===== config.mk =====
export PLATFORM = ihp-sg13g2
export DESIGN_NAME = fwd_hazard_unit_flat
export DESIGN_NICKNAME = d
export VERILOG_FILES = /design/src/rtl/fwd_hazard_unit_if.sv /design/src/rtl/fwd_hazard_unit.sv /design/src/flat_wrapper.sv
export SDC_FILE = /design/constraint.sdc
export NUM_CORES = 1
export LEC_CHECK = 0
export ABC_AREA = 1
export BUFFER_PORTS_ARGS = -buffer_cell sg13g2_buf_2
export CAP_MARGIN = 0
export CORE_AREA = 20 20 120 98
export DETAILED_ROUTE_END_ITERATION = 16
export DIE_AREA = 0 0 140 118
export GPL_TIMING_DRIVEN = 0
export HOLD_SLACK_MARGIN = 0.03
export PLACE_DENSITY = 0.69
export SYNTH_ARGS = -nofsm -noshare
export SYNTH_HDL_FRONTEND = slang
export SYNTH_SLANG_ARGS = --single-unit
export TNS_END_PERCENT = 20

===== constraint.sdc =====
create_clock -name clk -period 2.15 [get_ports clk]
set_input_delay 0.5375 -clock clk [delete_from_list [all_inputs] [get_ports clk]]
set_output_delay 0.5375 -clock clk [all_outputs]
set_load 0.005 [all_outputs]

===== src/rtl/fwd_hazard_unit_if.sv =====
// DE-side bundle of the forwarding/hazard unit.
// Master is the pipeline control; slave is fwd_hazard_unit.
interface fwd_hazard_unit_if #(
  parameter int NUM_SRC = 2,
  parameter int LAT_W   = 6,
  parameter int SEL_W   = 2
);
  logic                     ADV;
  logic                     FLUSH;
  logic [NUM_SRC*5-1:0]     RS_DE;
  logic [NUM_SRC-1:0]       RS_USED_DE;
  logic [4:0]               RD_DE;
  logic                     RegWrite_DE;
  logic                     IsLoad_DE;
  logic                     IsLong_DE;
  logic [LAT_W-1:0]         LAT_DE;
  logic [NUM_SRC*SEL_W-1:0] FWD_SEL;
  logic                     STALL;
  logic                     LONG_BUSY;
  logic                     LONG_DONE;
  logic [4:0]               LONG_RD;

  modport master (
    output ADV, FLUSH, RS_DE, RS_USED_DE, RD_DE,
    output RegWrite_DE, IsLoad_DE, IsLong_DE, LAT_DE,
    input  FWD_SEL, STALL, LONG_BUSY, LONG_DONE, LONG_RD
  );

  modport slave (
    input  ADV, FLUSH, RS_DE, RS_USED_DE, RD_DE,
    input  RegWrite_DE, IsLoad_DE, IsLong_DE, LAT_DE,
    output FWD_SEL, STALL, LONG_BUSY, LONG_DONE, LONG_RD
  );
endinterface


===== src/rtl/fwd_hazard_unit.sv =====
// Forwarding select, load-use and long-op hazard unit
// beside the DE register; tracks DEPTH in-flight writes.
module fwd_hazard_unit #(
  parameter int NUM_SRC = 2,
  parameter int DEPTH   = 2,
  parameter int LAT_W   = 6,
  parameter int SEL_W   = $clog2(DEPTH+1)
) (
  input logic            clk,
  input logic            rst_n,
  fwd_hazard_unit_if.slave bus
);

  typedef struct packed {
    logic       valid;
    logic [4:0] rd;
    logic       regwrite;
    logic       load;
  } rec_t;

  rec_t                     rec [1:DEPTH];
  rec_t                     de_rec;
  logic [DEPTH:1]           writer;
  logic [4:0]               src [NUM_SRC];
  logic [NUM_SRC-1:0]       used;
  logic [NUM_SRC*SEL_W-1:0] sel;

  logic             long_busy;
  logic [LAT_W-1:0] long_cnt;
  logic [4:0]       long_rd;
  logic [LAT_W-1:0] lat_eff;

  logic long_done;
  logic load_use;
  logic long_hit;
  logic long_stall;
  logic stall;
  logic issue;

  for (genvar g = 0; g < NUM_SRC; g++) begin : g_src
    assign src[g]  = bus.RS_DE[5*g +: 5];
    assign used[g] = bus.RS_USED_DE[g] && (src[g] != 5'd0);
  end

  for (genvar k = 1; k <= DEPTH; k++) begin : g_wr
    assign writer[k] = rec[k].valid && rec[k].regwrite
                       && (rec[k].rd != 5'd0);
  end

  // ascending scan so the youngest matching record wins
  always_comb begin
    sel      = '0;
    load_use = 1'b0;
    long_hit = 1'b0;
    for (int i = 0; i < NUM_SRC; i++) begin
      for (int k = 1; k <= DEPTH; k++) begin
        if (used[i] && writer[k] && rec[k].rd == src[i])
          sel[i*SEL_W +: SEL_W] = SEL_W'(k);
      end
      if (used[i] && writer[DEPTH] && rec[DEPTH].load
          && rec[DEPTH].rd == src[i])
        load_use = 1'b1;
      if (used[i] && src[i] == long_rd)
        long_hit = 1'b1;
    end
  end

  assign long_done  = long_busy && (long_cnt == '0);
  assign long_stall = long_busy && (long_hit || bus.IsLong_DE
                      || (bus.RegWrite_DE && bus.RD_DE == long_rd));
  assign stall      = (load_use || long_stall) && !bus.FLUSH;
  assign issue      = bus.ADV && !bus.FLUSH && !stall;
  assign lat_eff    = (bus.LAT_DE == '0) ? LAT_W'(1) : bus.LAT_DE;

  // long ops never forward; their write belongs to the long slot
  assign de_rec = {1'b1, bus.RD_DE,
                   bus.RegWrite_DE && !bus.IsLong_DE,
                   bus.IsLoad_DE};

  always_ff @(posedge clk) begin
    if (!rst_n) begin
      for (int k = 1; k <= DEPTH; k++) rec[k] <= '0;
    end else if (bus.ADV) begin
      for (int k = 1; k < DEPTH; k++) rec[k] <= rec[k+1];
      rec[DEPTH] <= issue ? de_rec : '0;
    end
  end

  // counter runs independently of ADV
  always_ff @(posedge clk) begin
    if (!rst_n) begin
      long_busy <= 1'b0;
      long_cnt  <= '0;
      long_rd   <= 5'd0;
    end else begin
      if (long_busy) begin
        if (long_cnt == '0) long_busy <= 1'b0;
        else                long_cnt  <= long_cnt - 1'b1;
      end
      if (issue && bus.IsLong_DE) begin
        long_busy <= 1'b1;
        long_rd   <= bus.RD_DE;
        long_cnt  <= lat_eff;
      end
    end
  end

  assign bus.FWD_SEL   = sel;
  assign bus.STALL     = stall;
  assign bus.LONG_BUSY = long_busy;
  assign bus.LONG_DONE = long_done;
  assign bus.LONG_RD   = long_rd;

endmodule


===== src/flat_wrapper.sv =====
// flat-port wrapper written by rule: the top's interface ports become plain ports
module fwd_hazard_unit_flat 
#(
  parameter int NUM_SRC = 2,
  parameter int DEPTH   = 2,
  parameter int LAT_W   = 6,
  parameter int SEL_W   = $clog2(DEPTH+1)
)
  (clk, rst_n, bus_ADV, bus_FLUSH, bus_RS_DE, bus_RS_USED_DE, bus_RD_DE, bus_RegWrite_DE, bus_IsLoad_DE, bus_IsLong_DE, bus_LAT_DE, bus_FWD_SEL, bus_STALL, bus_LONG_BUSY, bus_LONG_DONE, bus_LONG_RD);
  fwd_hazard_unit_if #(.NUM_SRC(NUM_SRC), .LAT_W(LAT_W), .SEL_W(SEL_W)) bus_i ();
  input logic clk;
  input logic rst_n;
  input wire logic [$bits(bus_i.ADV)-1:0] bus_ADV;
  input wire logic [$bits(bus_i.FLUSH)-1:0] bus_FLUSH;
  input wire logic [$bits(bus_i.RS_DE)-1:0] bus_RS_DE;
  input wire logic [$bits(bus_i.RS_USED_DE)-1:0] bus_RS_USED_DE;
  input wire logic [$bits(bus_i.RD_DE)-1:0] bus_RD_DE;
  input wire logic [$bits(bus_i.RegWrite_DE)-1:0] bus_RegWrite_DE;
  input wire logic [$bits(bus_i.IsLoad_DE)-1:0] bus_IsLoad_DE;
  input wire logic [$bits(bus_i.IsLong_DE)-1:0] bus_IsLong_DE;
  input wire logic [$bits(bus_i.LAT_DE)-1:0] bus_LAT_DE;
  output wire logic [$bits(bus_i.FWD_SEL)-1:0] bus_FWD_SEL;
  output wire logic [$bits(bus_i.STALL)-1:0] bus_STALL;
  output wire logic [$bits(bus_i.LONG_BUSY)-1:0] bus_LONG_BUSY;
  output wire logic [$bits(bus_i.LONG_DONE)-1:0] bus_LONG_DONE;
  output wire logic [$bits(bus_i.LONG_RD)-1:0] bus_LONG_RD;
  assign bus_i.ADV = bus_ADV;
  assign bus_i.FLUSH = bus_FLUSH;
  assign bus_i.RS_DE = bus_RS_DE;
  assign bus_i.RS_USED_DE = bus_RS_USED_DE;
  assign bus_i.RD_DE = bus_RD_DE;
  assign bus_i.RegWrite_DE = bus_RegWrite_DE;
  assign bus_i.IsLoad_DE = bus_IsLoad_DE;
  assign bus_i.IsLong_DE = bus_IsLong_DE;
  assign bus_i.LAT_DE = bus_LAT_DE;
  assign bus_FWD_SEL = bus_i.FWD_SEL;
  assign bus_STALL = bus_i.STALL;
  assign bus_LONG_BUSY = bus_i.LONG_BUSY;
  assign bus_LONG_DONE = bus_i.LONG_DONE;
  assign bus_LONG_RD = bus_i.LONG_RD;
  fwd_hazard_unit #(.NUM_SRC(NUM_SRC), .DEPTH(DEPTH), .LAT_W(LAT_W), .SEL_W(SEL_W)) u_core (.clk(clk), .rst_n(rst_n), .bus(bus_i));
endmodule

=== Yosys cells after proc, flatten, opt, wreduce, memory -nomap -nowiden ===
Memory sizes are Yosys's and may differ from the RTL's.
Index checks and enable logic that the tools add are counted.

* Bitwise logic cells: 2
* Muxes and demuxes: 22
* Reductions and logical operators: 42
* Add/subtract/negate cells: 1
* Equal/unequal tests: 8

{| class="wikitable"
|+ Operators by type and width
! kind !! count
|-
| equality test 5 bit || 7
|-
| logical AND 1 bit || 28
|-
| 2-to-1 mux 6 bit || 4
|-
| 2-to-1 mux 8 bit || 3
|-
| nonzero test 5 bit || 4
|-
| 2-to-1 mux 1 bit || 13
|-
| logical NOT 6 bit || 2
|-
| subtractor 6 x 1 -> 6 bit (second input constant) || 1
|-
| 2-to-1 mux 2 bit || 2
|-
| logical NOT 1 bit || 3
|-
| logical OR 1 bit || 3
|-
| inequality test 2 bit (second input constant) || 1
|-
| OR 1 bit || 2
|-
| AND reduction 2 bit || 1
|-
| nonzero test 2 bit || 1
|}

* Flip-flop bits (word level): 12
* Output and inout bits: 12
* Input port bits: 30
* Logic and storage cells: 79
* Memories: 1
* Bits in writable memories: 16

{| class="wikitable"
|+ Memories
! name !! words !! bits a word !! rd ports !! clocked after memory_dff !! write ports !! line !! source
|-
| u_core.rec || 2 || 8 || 2 || 0 || 2 || fwd_hazard_unit.sv:21 || <nowiki>rec_t rec [1:DEPTH];</nowiki>
|}

=== Logic depth before layout (Yosys ltp) ===
Gate-level depths: netlist of the first run.

* Depth in word-level cells: 15
* Mapped depth: 14
* Gate-level depth less buffers: 13

=== Worst setup path after synthesis of the first run ===
No wires, ideal clock.

* Path kind: input to output
* Start point: input bus_RS_DE[8]
* End point: output bus_STALL
* Stages: 10
* Path buffers: 0
* Slack: 0.547 ns
* Arrival: 1.065 ns
* Data required time: 1.612 ns
* Cells stage by stage: or2_1 nor2_2 nor2b_2 inv_4 nor2_2 nand2_2 nand2_2 nand2_2 and2_1 nor2_1

* Word-level cells in the longest chain between the ends: 9
* Elaborated cells on any way between the ends: 15
* Those cells by class: 2 x eq/ne; 2 x mux; 11 x reduce/logical

{| class="wikitable"
|+ Ends and longest elaborated chain
! item !! line !! source
|-
| from (decl) || flat_wrapper.sv:15 || <nowiki>input wire logic [$bits(bus_i.RS_DE)-1:0] bus_RS_DE;</nowiki>
|-
| nonzero test 5 bit || fwd_hazard_unit.sv:42 || <nowiki>assign used[g] = bus.RS_USED_DE[g] && (src[g] != 5'd0);</nowiki>
|-
| logical AND 1 bit || fwd_hazard_unit.sv:42 ||
|-
| logical AND 1 bit || fwd_hazard_unit.sv:63 || <nowiki>if (used[i] && src[i] == long_rd)</nowiki>
|-
| 2-to-1 mux 1 bit || fwd_hazard_unit.sv:63 ||
|-
| logical OR 1 bit || fwd_hazard_unit.sv:69 || <nowiki>assign long_stall = long_busy && (long_hit || bus.IsLong_DE</nowiki>
|-
| logical OR 1 bit || fwd_hazard_unit.sv:70 || <nowiki>|| (bus.RegWrite_DE && bus.RD_DE == long_rd));</nowiki>
|-
| logical AND 1 bit || fwd_hazard_unit.sv:69 ||
|-
| logical OR 1 bit (*) || fwd_hazard_unit.sv:71 || <nowiki>assign stall = (load_use || long_stall) && !bus.FLUSH;</nowiki>
|-
| logical AND 1 bit (*) || fwd_hazard_unit.sv:71 ||
|-
| to (decl) || flat_wrapper.sv:23 || <nowiki>output wire logic [$bits(bus_i.STALL)-1:0] bus_STALL;</nowiki>
|}

Every way passes the cells marked *; elsewhere a longest branch is shown, timed or not.

=== Final worst setup path of the first run ===
* Start point: input bus_RS_DE[9]
* End point: output bus_STALL

The elaborated chain is that of the path after synthesis.

==> results.toml, run 1 <==
[status]
run_status = "complete, no violations"

[power]
leakagePower_nw = 208
irDropWorstVdd_uv = 3790
pwr_density_cell_nw_per_um2 = 259

[timing]
max_freq_mhz = 524
relSlewSlack_pct = 90.9
finalSetupTns_ns = 0
final_number_of_hold_violating_endpoints = 0
fin_ws_ns = 0.240
finalCriticalPeriod_ns = 1.91
tightest_slew_ns = 0.228
setup_violations = 0
hold_slack_ns = 0.297
rsz0062_at_grt = "no"
timing.final.crit_share_pct = 88.8
slew_violations = 0
drv_fanout = 0
fin_skew_ns = 0.00274

[cts]
htreeDepth = 2
clockBufferDepth = 2
clock-root-buffer = "sg13g2_buf_4"
cts_hold_repair.buffers = 0
clkTransAtPathRegs_ns = 0.05
clock_latency_ns = 0.19
cts_resized = 0
tritoncts = "built"
postCtsSetupBuffers = 0
cts_sinks = 27
cts_inserted_buffers = 5

[floorplan]
floorplan.die_area_um2 = 16500
rows = 19
floorplan.core_area_um2 = 7170
fp.dieW_um = 140
initial_utilization_pct = 47.5
pin_count = 42
taps = 0
fp.dieH_um = 118

[cells_and_area]
num_antenna_cells = 0
area_of_the_multi_input_gates_um2 = 1790
register_area_um2 = 1320
nets = 354
nFillCells = 426
final_cell_count_no_fill = 323
area_growth_syn_to_layout_pct = 19.1
design_area_um2 = 4060
final_layout_size_suffix_gt1_share_pct = 21.1

[synthesis]
synth-warning-count = 1
synth_cells = 248
yosys_register_bits = 27
avg_inst_size_synth_um2 = 13.7
synth_cell_type_count = 29
synth_sequential_area_ratio_pct = 38.9
post_synth_instance_area_um2 = 3400

[grt]
number_of_global_route_vias_before_repair = 1771
grt_usage_pct = 5.90
grt-ovfl-total = 0
grt_max_degree = 9
number_of_antenna_violations_at_the_first_check_in_global_routing = 0
wire_length_of_the_first_global_routing_pass_mm = 11.1

[drt]
antenna_violating_nets_post_route = 0
finalWirelength_mm = 6.85
detail_route.drc_violations = 0
first_pass_iters = 4
post_drt_via_cell_ratio = 5.13
routed-via-count = 1658
wire_per_inst_um = 21.2
drt_first_iter_violations = 57

[placed_design]
port_buffers = 40
finalWeightedCongestion = 0.540
placed_cells = 317
place_ws_ns = 0.0322
dpl-instance-area_um2 = 3980
post-dp-hpwl_mm = 5.76

[worst_setup_path]
crit_type = "input pin to output pin"
crit_required_ns = 1.61
critical_path.endpoint_type = "output pin"
worst-path-max-fanout = 4
critical_path_arrival_ns = 1.37
setup.worst_path.start_class = "input pin"

[hold_path]
worst_hold_path_type = "register to register"

[flow_run]
max_cap_viol_count = 0
## cells by family (layout without fill, tap and decap cells)
family / count (synthesis) / count (layout) / share of synthesized area, %
simple gates: 104 / 104 / 26.9
compound gates: 41 / 41 / 11.1
xor+xnor: 34 / 34 / 14.5
buf+inv: 41 / 90 / 8.42
flops: 27 / 27 / 38.9
other cells: 1 / 27 / 0.213
## worst max-delay path: stages
cell	delay, ns
sg13g2_buf_2	0.10
sg13g2_xnor2_1	0.11
sg13g2_nand3_1	0.09
sg13g2_nor2_1	0.11
sg13g2_nand2_2	0.08
sg13g2_nand2_2	0.06
sg13g2_nand2_2	0.06
sg13g2_and2_1	0.09
sg13g2_nor2_1	0.05
sg13g2_buf_2	0.08
## layer usage
| metal | vias to the layer above | wire length (um) | track usage [%] |
|---|---|---|---|
| Metal5 | - | 0 | 0 |
| Metal4 | 0 | 49 | 0 |
| Metal3 | 16 | 3510 | 10.5 |
| Metal2 | 707 | 3290 | 13.4 |
| Metal1 | 935 | - | - |
## placed cells by master, fill, tap and decap left out, types with 6 or more instances in the layout
| master | n |
|---|---|
| sg13g2_nand2_1 | 27 |
| sg13g2_buf_2 | 41 |
| sg13g2_inv_1 | 35 |
| sg13g2_nand2_2 | 6 |
| sg13g2_a21oi_1 | 15 |
| sg13g2_xor2_1 | 11 |
| sg13g2_nor3_1 | 6 |
| sg13g2_dfrbpq_1 | 27 |
| sg13g2_tiehi | 27 |
| sg13g2_o21ai_1 | 25 |
| sg13g2_nor2_1 | 16 |
| sg13g2_xnor2_1 | 23 |
| sg13g2_nand3_1 | 15 |
| sg13g2_nor2b_1 | 9 |
| sg13g2_buf_4 | 6 |
| sg13g2_nor2_2 | 8 |
## state kept, by name (all words and copies together) (netlist names)
register and cells:
u_core.bus.LONG_BUSY 1, u_core.bus.LONG_RD 5, u_core.long_cnt 6, u_core.rec 15
## path summary, 6_finish.rpt
kind | start | cells past startpoint | end | slack [ns]
max | bus_RS_DE[9] | 10 | bus_STALL | 0.24
min | u_core.rec[1][1] | 2 | u_core.rec[1][1] | 0.30
max reg2reg | u_core.rec[2][4] | 14 | u_core.long_cnt[0] | 0.44
min reg2reg | u_core.rec[1][1] | 2 | u_core.rec[1][1] | 0.30
## per-stage QoR
stage | utilization, % | power (mW)
2_1_floorplan | - | 0.813
3_3_place_gp | 55.2 | 0.863
3_5_place_dp | 55.5 | 0.868
4_1_cts | 56.6 | 1.06
5_1_grt | 56.6 | 1.10
6_report | 56.6 | 1.05
## power by group
group          total (mW)  internal (mW)  switching (mW)
clock network       0.193         0.0875           0.106
logic               0.141         0.0642          0.0770
registers           0.717          0.702          0.0150
total                1.05          0.854           0.197
## synth_stat cells (all sizes together)
library cell / instances / area, um2
inv: 36 / 203
nand2: 33 / 261
dfrbpq: 27 / 1320
o21ai: 25 / 227
nor2: 24 / 203
xnor2: 23 / 334
a21oi: 16 / 151
nand3: 15 / 136
xor2: 11 / 160
nor2b: 10 / 94.3
nor3: 7 / 70.8
buf: 5 / 83.5
nand2b: 5 / 45.4
nor4: 4 / 43.5
nand4: 3 / 32.7
or2: 2 / 20.0
and2: 1 / 9.07
tiehi: 1 / 7.26
## area by class of cell
cell class                      count  area share, %
Multi-Input combinational cell    179           44.1
Sequential cell                    27           32.6
Timing Repair Buffer               43           9.49
Inverter                           36           5.01
Tie cell                           27           4.83
Buffer                              5           2.06
Clock buffer                        5           1.79
Clock inverter                      1          0.134
Note: power is estimated with default switching activity, not from simulation.
==> run 2, diff against run 1 <==
Settings changed: GPL_TIMING_DRIVEN 0 to not set.
==> run 2 against run 1 <==
  * Power decreased by 0.39%
  * Sequential cell count unchanged
  * Worst hold slack better by 0.0089 ns
  * Clock power about the same
  * Core utilization down 0.81 points
  * Critical endpoint unchanged
  * Combinational power about the same
  * Register-to-register slack better by 0.24 ns
  * Clock-buffer cell count unchanged
==> results.toml, run 2 (synthesis gave the netlist of run 1 again) <==
[cells_and_area]
largest_register = "u_core.rec"
mostFrequentLayoutCells = "sg13g2_buf_2, sg13g2_inv_1, sg13g2_nand2_1, sg13g2_dfrbpq_1, sg13g2_tiehi"
num_antenna_cells = 0
design_area_um2 = 4000
final_layout_size_suffix_gt1_share_pct = 20.9
nets = 352
mostFrequentLayoutCell = "sg13g2_buf_2"
area_of_the_multi_input_gates_um2 = 1790
register_area_um2 = 1320
largest_reg_flops = 15
nFillCells = 440
area_growth_syn_to_layout_pct = 17.4
utilization_pct = 55.7

[timing]
fin_skew_ns = 0.00334
max_freq_mhz = 529
tightest_slew_ns = 0.360
drv_fanout = 0
slew_violations = 0
final_number_of_hold_violating_endpoints = 0
fin_ws_ns = 0.261
timing.final.crit_share_pct = 87.9
finalSetupTns_ns = 0
setup_violations = 0
hold_slack_ns = 0.306
relSlewSlack_pct = 85.6
rsz0062_at_grt = "no"
finalCriticalPeriod_ns = 1.89

[grt]
number_of_global_route_vias_before_repair = 1808
number_of_antenna_violations_at_the_first_check_in_global_routing = 0
grt-ovfl-total = 0
wire_length_of_the_first_global_routing_pass_mm = 11.4
grt_max_degree = 9
grt_usage_pct = 6.03

[worst_setup_path]
peak_per_stage_delay_on_the_critical_path_ns = 0.11
rr_startpoint = "u_core.bus.LONG_RD[2]"
crit_type = "input pin to output pin"
worstPathCellList = "buf_2 -> xnor2_1 -> nand2_1 -> nor2_1 -> nand3_1 -> nand3_1 -> nand2_2 -> and2_1 -> nor2_1 -> buf_2"
worst-path-max-fanout = 4
critical_path_arrival_ns = 1.35
r2r_cells = 9
setup.worst_path.start_class = "input pin"
timing.critical_path.slowest_stage_cell = "sg13g2_nand3_1"
critical_path.endpoint_type = "output pin"
worst_setup_path_startpoint = "bus_RS_DE[4]"
r2r_slack_ns = 0.68
crit_required_ns = 1.61

[floorplan]
fp.dieH_um = 118
initial_utilization_pct = 47.5
fp.dieW_um = 140
taps = 0
floorplan.core_area_um2 = 7170
pin_count = 42
rows = 19
floorplan.die_area_um2 = 16500

[drt]
routed-via-count = 1644
wire_per_inst_um = 21.7
first_pass_iters = 4
post_drt_via_cell_ratio = 5.12
antenna_violating_nets_post_route = 0
finalWirelength_mm = 6.98
detail_route.drc_violations = 0
drt_first_iter_violations = 58

[hold_path]
whs_path_depth = 2
worst_hold_path_type = "register to register"
hold_start = "u_core.rec[1][1]"

[cts]
htreeDepth = 2
postCtsSetupBuffers = 0
clock-root-buffer = "sg13g2_buf_4"
cts_sinks = 27
clock_latency_ns = 0.19
clockBufferDepth = 2
cts_inserted_buffers = 5
clkTransAtPathRegs_ns = 0.05
tritoncts = "built"
cts_hold_repair.buffers = 0
cts_resized = 0

[power]
clkPwrFrac_pct = 18.3
power.switching_mw = 0.197
p_int_mw = 0.850
leakagePower_nw = 210
irDropWorstVdd_uv = 1960
switch_share_pct = 18.8
p_comb_share_pct = 13.2
pwr_density_cell_nw_per_um2 = 262
seq_power_share_pct = 68.5

[status]
run_status = "complete, no violations"

[placed_design]
post-dp-hpwl_mm = 5.83
place_ws_ns = 0.273
dpl-instance-area_um2 = 3920
finalWeightedCongestion = 0.539
port_buffers = 41

[flow_run]
max_cap_viol_count = 0
==> run 2: cell types whose count changed in the layout (fill, tap and decap cells not counted) <==
cell           previous run  this run
sg13g2_buf_16             1         0
sg13g2_buf_1              5         4
sg13g2_buf_4              6         5
sg13g2_buf_2             41        42
==> run 2: per-stage QoR <==
step | power [mW] | cells
3_5_place_dp | 0.864 | 315
3_3_place_gp | 0.862 | 315
6_report | 1.05 | 321
5_1_grt | 1.09 | 321
2_1_floorplan | 0.813 | 274
4_1_cts | 1.05 | 321
==> run 2: path summary, 6_finish.rpt <==
| check | to |
|---|---|
| worst min register to register | u_core.rec[1][1] |
| worst min-delay path | u_core.rec[1][1] |
| worst max-delay path | bus_STALL |
| worst max register to register | u_core.rec[2][5] |
==> run 2: final cells by class <==
class                   instances  area share (%)
clock inverters                 1           0.136
repair buffers                 46            10.3
tie cells                      27            4.90
inverters                      36            5.08
flip-flops and latches         27            33.1
multi-input cells             179            44.7
clock buffers                   5            1.82
==> run 2: routing by layer <==
layer   part of all wire (%)  vias to the layer above  routed length (um)  global-route usage, %
Metal2                    48                      709                3370                   13.8
Metal4                  0.49                        0                  34                      0
Metal5                     0                        -                   0                      0
Metal1                     -                      929                   -                      -
Metal3                    51                        6                3580                   10.7
==> run 2: worst max-delay path, delay by kind of cell <==
kind,cells,cell delay (ns)
buffers and inverters,2,0.17
and+or+nand+nor,7,0.54
xor gates and xnor gates,1,0.10
==> run 2: power by group through the flow <==
| stage | clock [mW] | combinational [mW] | sequential (mW) |
|---|---|---|---|
| 2_1_floorplan | 0 | 0.0907 | 0.723 |
| 3_3_place_gp | 0 | 0.134 | 0.727 |
| 3_5_place_dp | 0 | 0.137 | 0.727 |
| 4_1_cts | 0.199 | 0.137 | 0.717 |
| 5_1_grt | 0.215 | 0.155 | 0.718 |
| 6_report | 0.192 | 0.138 | 0.718 |
==> run 3, diff against run 2 <==
Settings changed: CORE_AREA 20 20 120 98 to 20 20 112 93, DIE_AREA 0 0 140 118 to 0 0 132 113, PLACE_DENSITY 0.69 to 0.78.
==> run 3 against run 2 <==
  * Combinational power about the same
  * Register-to-register slack improved by 0.10 ns
  * Final area decreased by 0.23%
  * Maximum frequency decreased by 0.36%
  * Routed wire length decreased by 3.4%
  * Sequential power about the same
  * Clock power increased by 3%
  * Sequential cell count unchanged
  * Die area decreased by 9.7%
  * Global-route usage increased by 0.40 points
==> results.toml, run 3 (synthesis gave the netlist of run 1 again) <==
[floorplan]
rows = 18
floorplan.die_area_um2 = 14900
fp.dieH_um = 113
taps = 0
floorplan.core_area_um2 = 6240
fp.dieW_um = 132
initial_utilization_pct = 54.6
pin_count = 42

[cts]
htreeDepth = 2
cts_hold_repair.buffers = 0
cts_resized = 0
cts_sinks = 27
clockBufferDepth = 2
postCtsSetupBuffers = 0
clkTransAtPathRegs_ns = 0.05
clock_latency_ns = 0.20
tritoncts = "built"
cts_inserted_buffers = 5
clock-root-buffer = "sg13g2_buf_4"

[worst_setup_path]
rr_startpoint = "u_core.bus.LONG_RD[1]"
r2r_slack_ns = 0.78
critical_path.endpoint_type = "output pin"
worst-path-max-fanout = 4
critical_path_arrival_ns = 1.36
r2r_cells = 9
crit_required_ns = 1.61
setup.worst_path.start_class = "input pin"
r2r_end = "u_core.rec[2][3]"
crit_type = "input pin to output pin"

[grt]
number_of_global_route_vias_before_repair = 1818
grt_max_degree = 9
wire_length_of_the_first_global_routing_pass_mm = 10.8
grt_usage_pct = 6.43
number_of_antenna_violations_at_the_first_check_in_global_routing = 0
grt-ovfl-total = 0

[drt]
post_drt_via_cell_ratio = 5.33
route.layer.metal2.wl_mm = 3.10
route.top_layer_used = "Metal4"
routed-via-count = 1707
antenna_violating_nets_post_route = 0
route.metal3.wl_mm = 3.58
wire_per_inst_um = 21.1
finalWirelength_mm = 6.74
metal4_wirelength_um = 55
detail_route.drc_violations = 0
drt_first_iter_violations = 103
first_pass_iters = 4

[timing]
setup_violations = 0
finalCriticalPeriod_ns = 1.90
final_number_of_hold_violating_endpoints = 0
rsz0062_at_grt = "no"
max_freq_mhz = 528
timing.final.crit_share_pct = 88.2
finalSetupTns_ns = 0
tightest_slew_ns = 0.294
slew_violations = 0
drv_fanout = 0
fin_skew_ns = 0.00403
relSlewSlack_pct = 88.3

[hold_path]
worst_hold_path_type = "register to register"
whs_path_depth = 2
hold_end = "u_core.rec[1][1]"
hold_start = "u_core.rec[1][1]"

[cells_and_area]
design_area_um2 = 3990
mostFrequentLayoutCells = "sg13g2_buf_2, sg13g2_inv_1, sg13g2_nand2_1, sg13g2_dfrbpq_1, sg13g2_tiehi"
final_layout_size_suffix_gt1_share_pct = 20.6
nFillCells = 346
final_cell_count_no_fill = 320
largest_reg_flops = 15
num_antenna_cells = 0
largest_register = "u_core.rec"
area_growth_syn_to_layout_pct = 17.2
register_area_um2 = 1320
nets = 351
utilization_pct = 63.9
area_of_the_multi_input_gates_um2 = 1790
mostFrequentLayoutCell = "sg13g2_buf_2"

[status]
run_status = "complete, no violations"

[power]
post-layout-total-power_mw = 1.05
pwr_density_cell_nw_per_um2 = 264
irDropWorstVdd_uv = 3200
leakagePower_nw = 158

[placed_design]
placed_cells = 314
dpl-instance-area_um2 = 3910
post-dp-hpwl_mm = 5.68
port_buffers = 41
finalWeightedCongestion = 0.568

[flow_run]
max_cap_viol_count = 0
[run 3: changes by cell type in the layout (fill, tap and decap cells not counted)]
cell,before,now
sg13g2_buf_2,42,41
[run 3: critical path, cell delays in order]
cell and delay (ns):
sg13g2_buf_2 0.09, sg13g2_or2_1 0.10, sg13g2_nor2_2 0.04, sg13g2_nor2b_2 0.08, sg13g2_inv_4 0.04, sg13g2_nor2_2 0.05
sg13g2_nand2_2 0.06, sg13g2_nand2_2 0.04, sg13g2_nand2_2 0.05, sg13g2_and2_1 0.09, sg13g2_nor2_1 0.07, sg13g2_buf_2 0.09
[run 3: worst max path at each step]
stage,endpoint,cells after the start,from
final,bus_STALL,12,bus_RS_DE[8]
after global routing,bus_STALL,10,bus_RS_DE[8]
after CTS,bus_STALL,11,bus_RS_DE[2]
after detailed placement,bus_STALL,11,bus_RS_DE[1]
after global placement,bus_STALL,12,bus_RS_DE[8]
after floorplan,bus_STALL,10,bus_RS_DE[8]
[run 3: per-layer routing]
metal / vias to the layer above / global-route usage [%]
Metal1: 926 / -
Metal4: 0 / 0
Metal3: 17 / 11.8
Metal5: - / 0
Metal2: 764 / 14.1
[run 3: metrics by stage]
| step | setup slack (ns) | hold WS, ns |
|---|---|---|
| 2_1_floorplan | 0.547 | 0.268 |
| 3_3_place_gp | 0.297 | 0.281 |
| 3_5_place_dp | 0.267 | 0.283 |
| 4_1_cts | 0.267 | 0.298 |
| 5_1_grt | 0.175 | 0.323 |
| 6_report | 0.254 | 0.301 |
[run 3: layout make-up]
class                           count  area share [%]
Inverter                           36            5.10
Timing Repair Buffer               45            10.1
Tie cell                           27            4.91
Clock buffer                        5            1.82
Clock inverter                      1           0.136
Sequential cell                    27            33.2
Multi-Input combinational cell    179            44.8
[run 3: power breakdown]
part           total, mW  internal (mW)  switching [mW]
combinational      0.138         0.0606          0.0774
clock              0.198         0.0876           0.110
sequential         0.717          0.702          0.0151
total               1.05          0.850           0.203
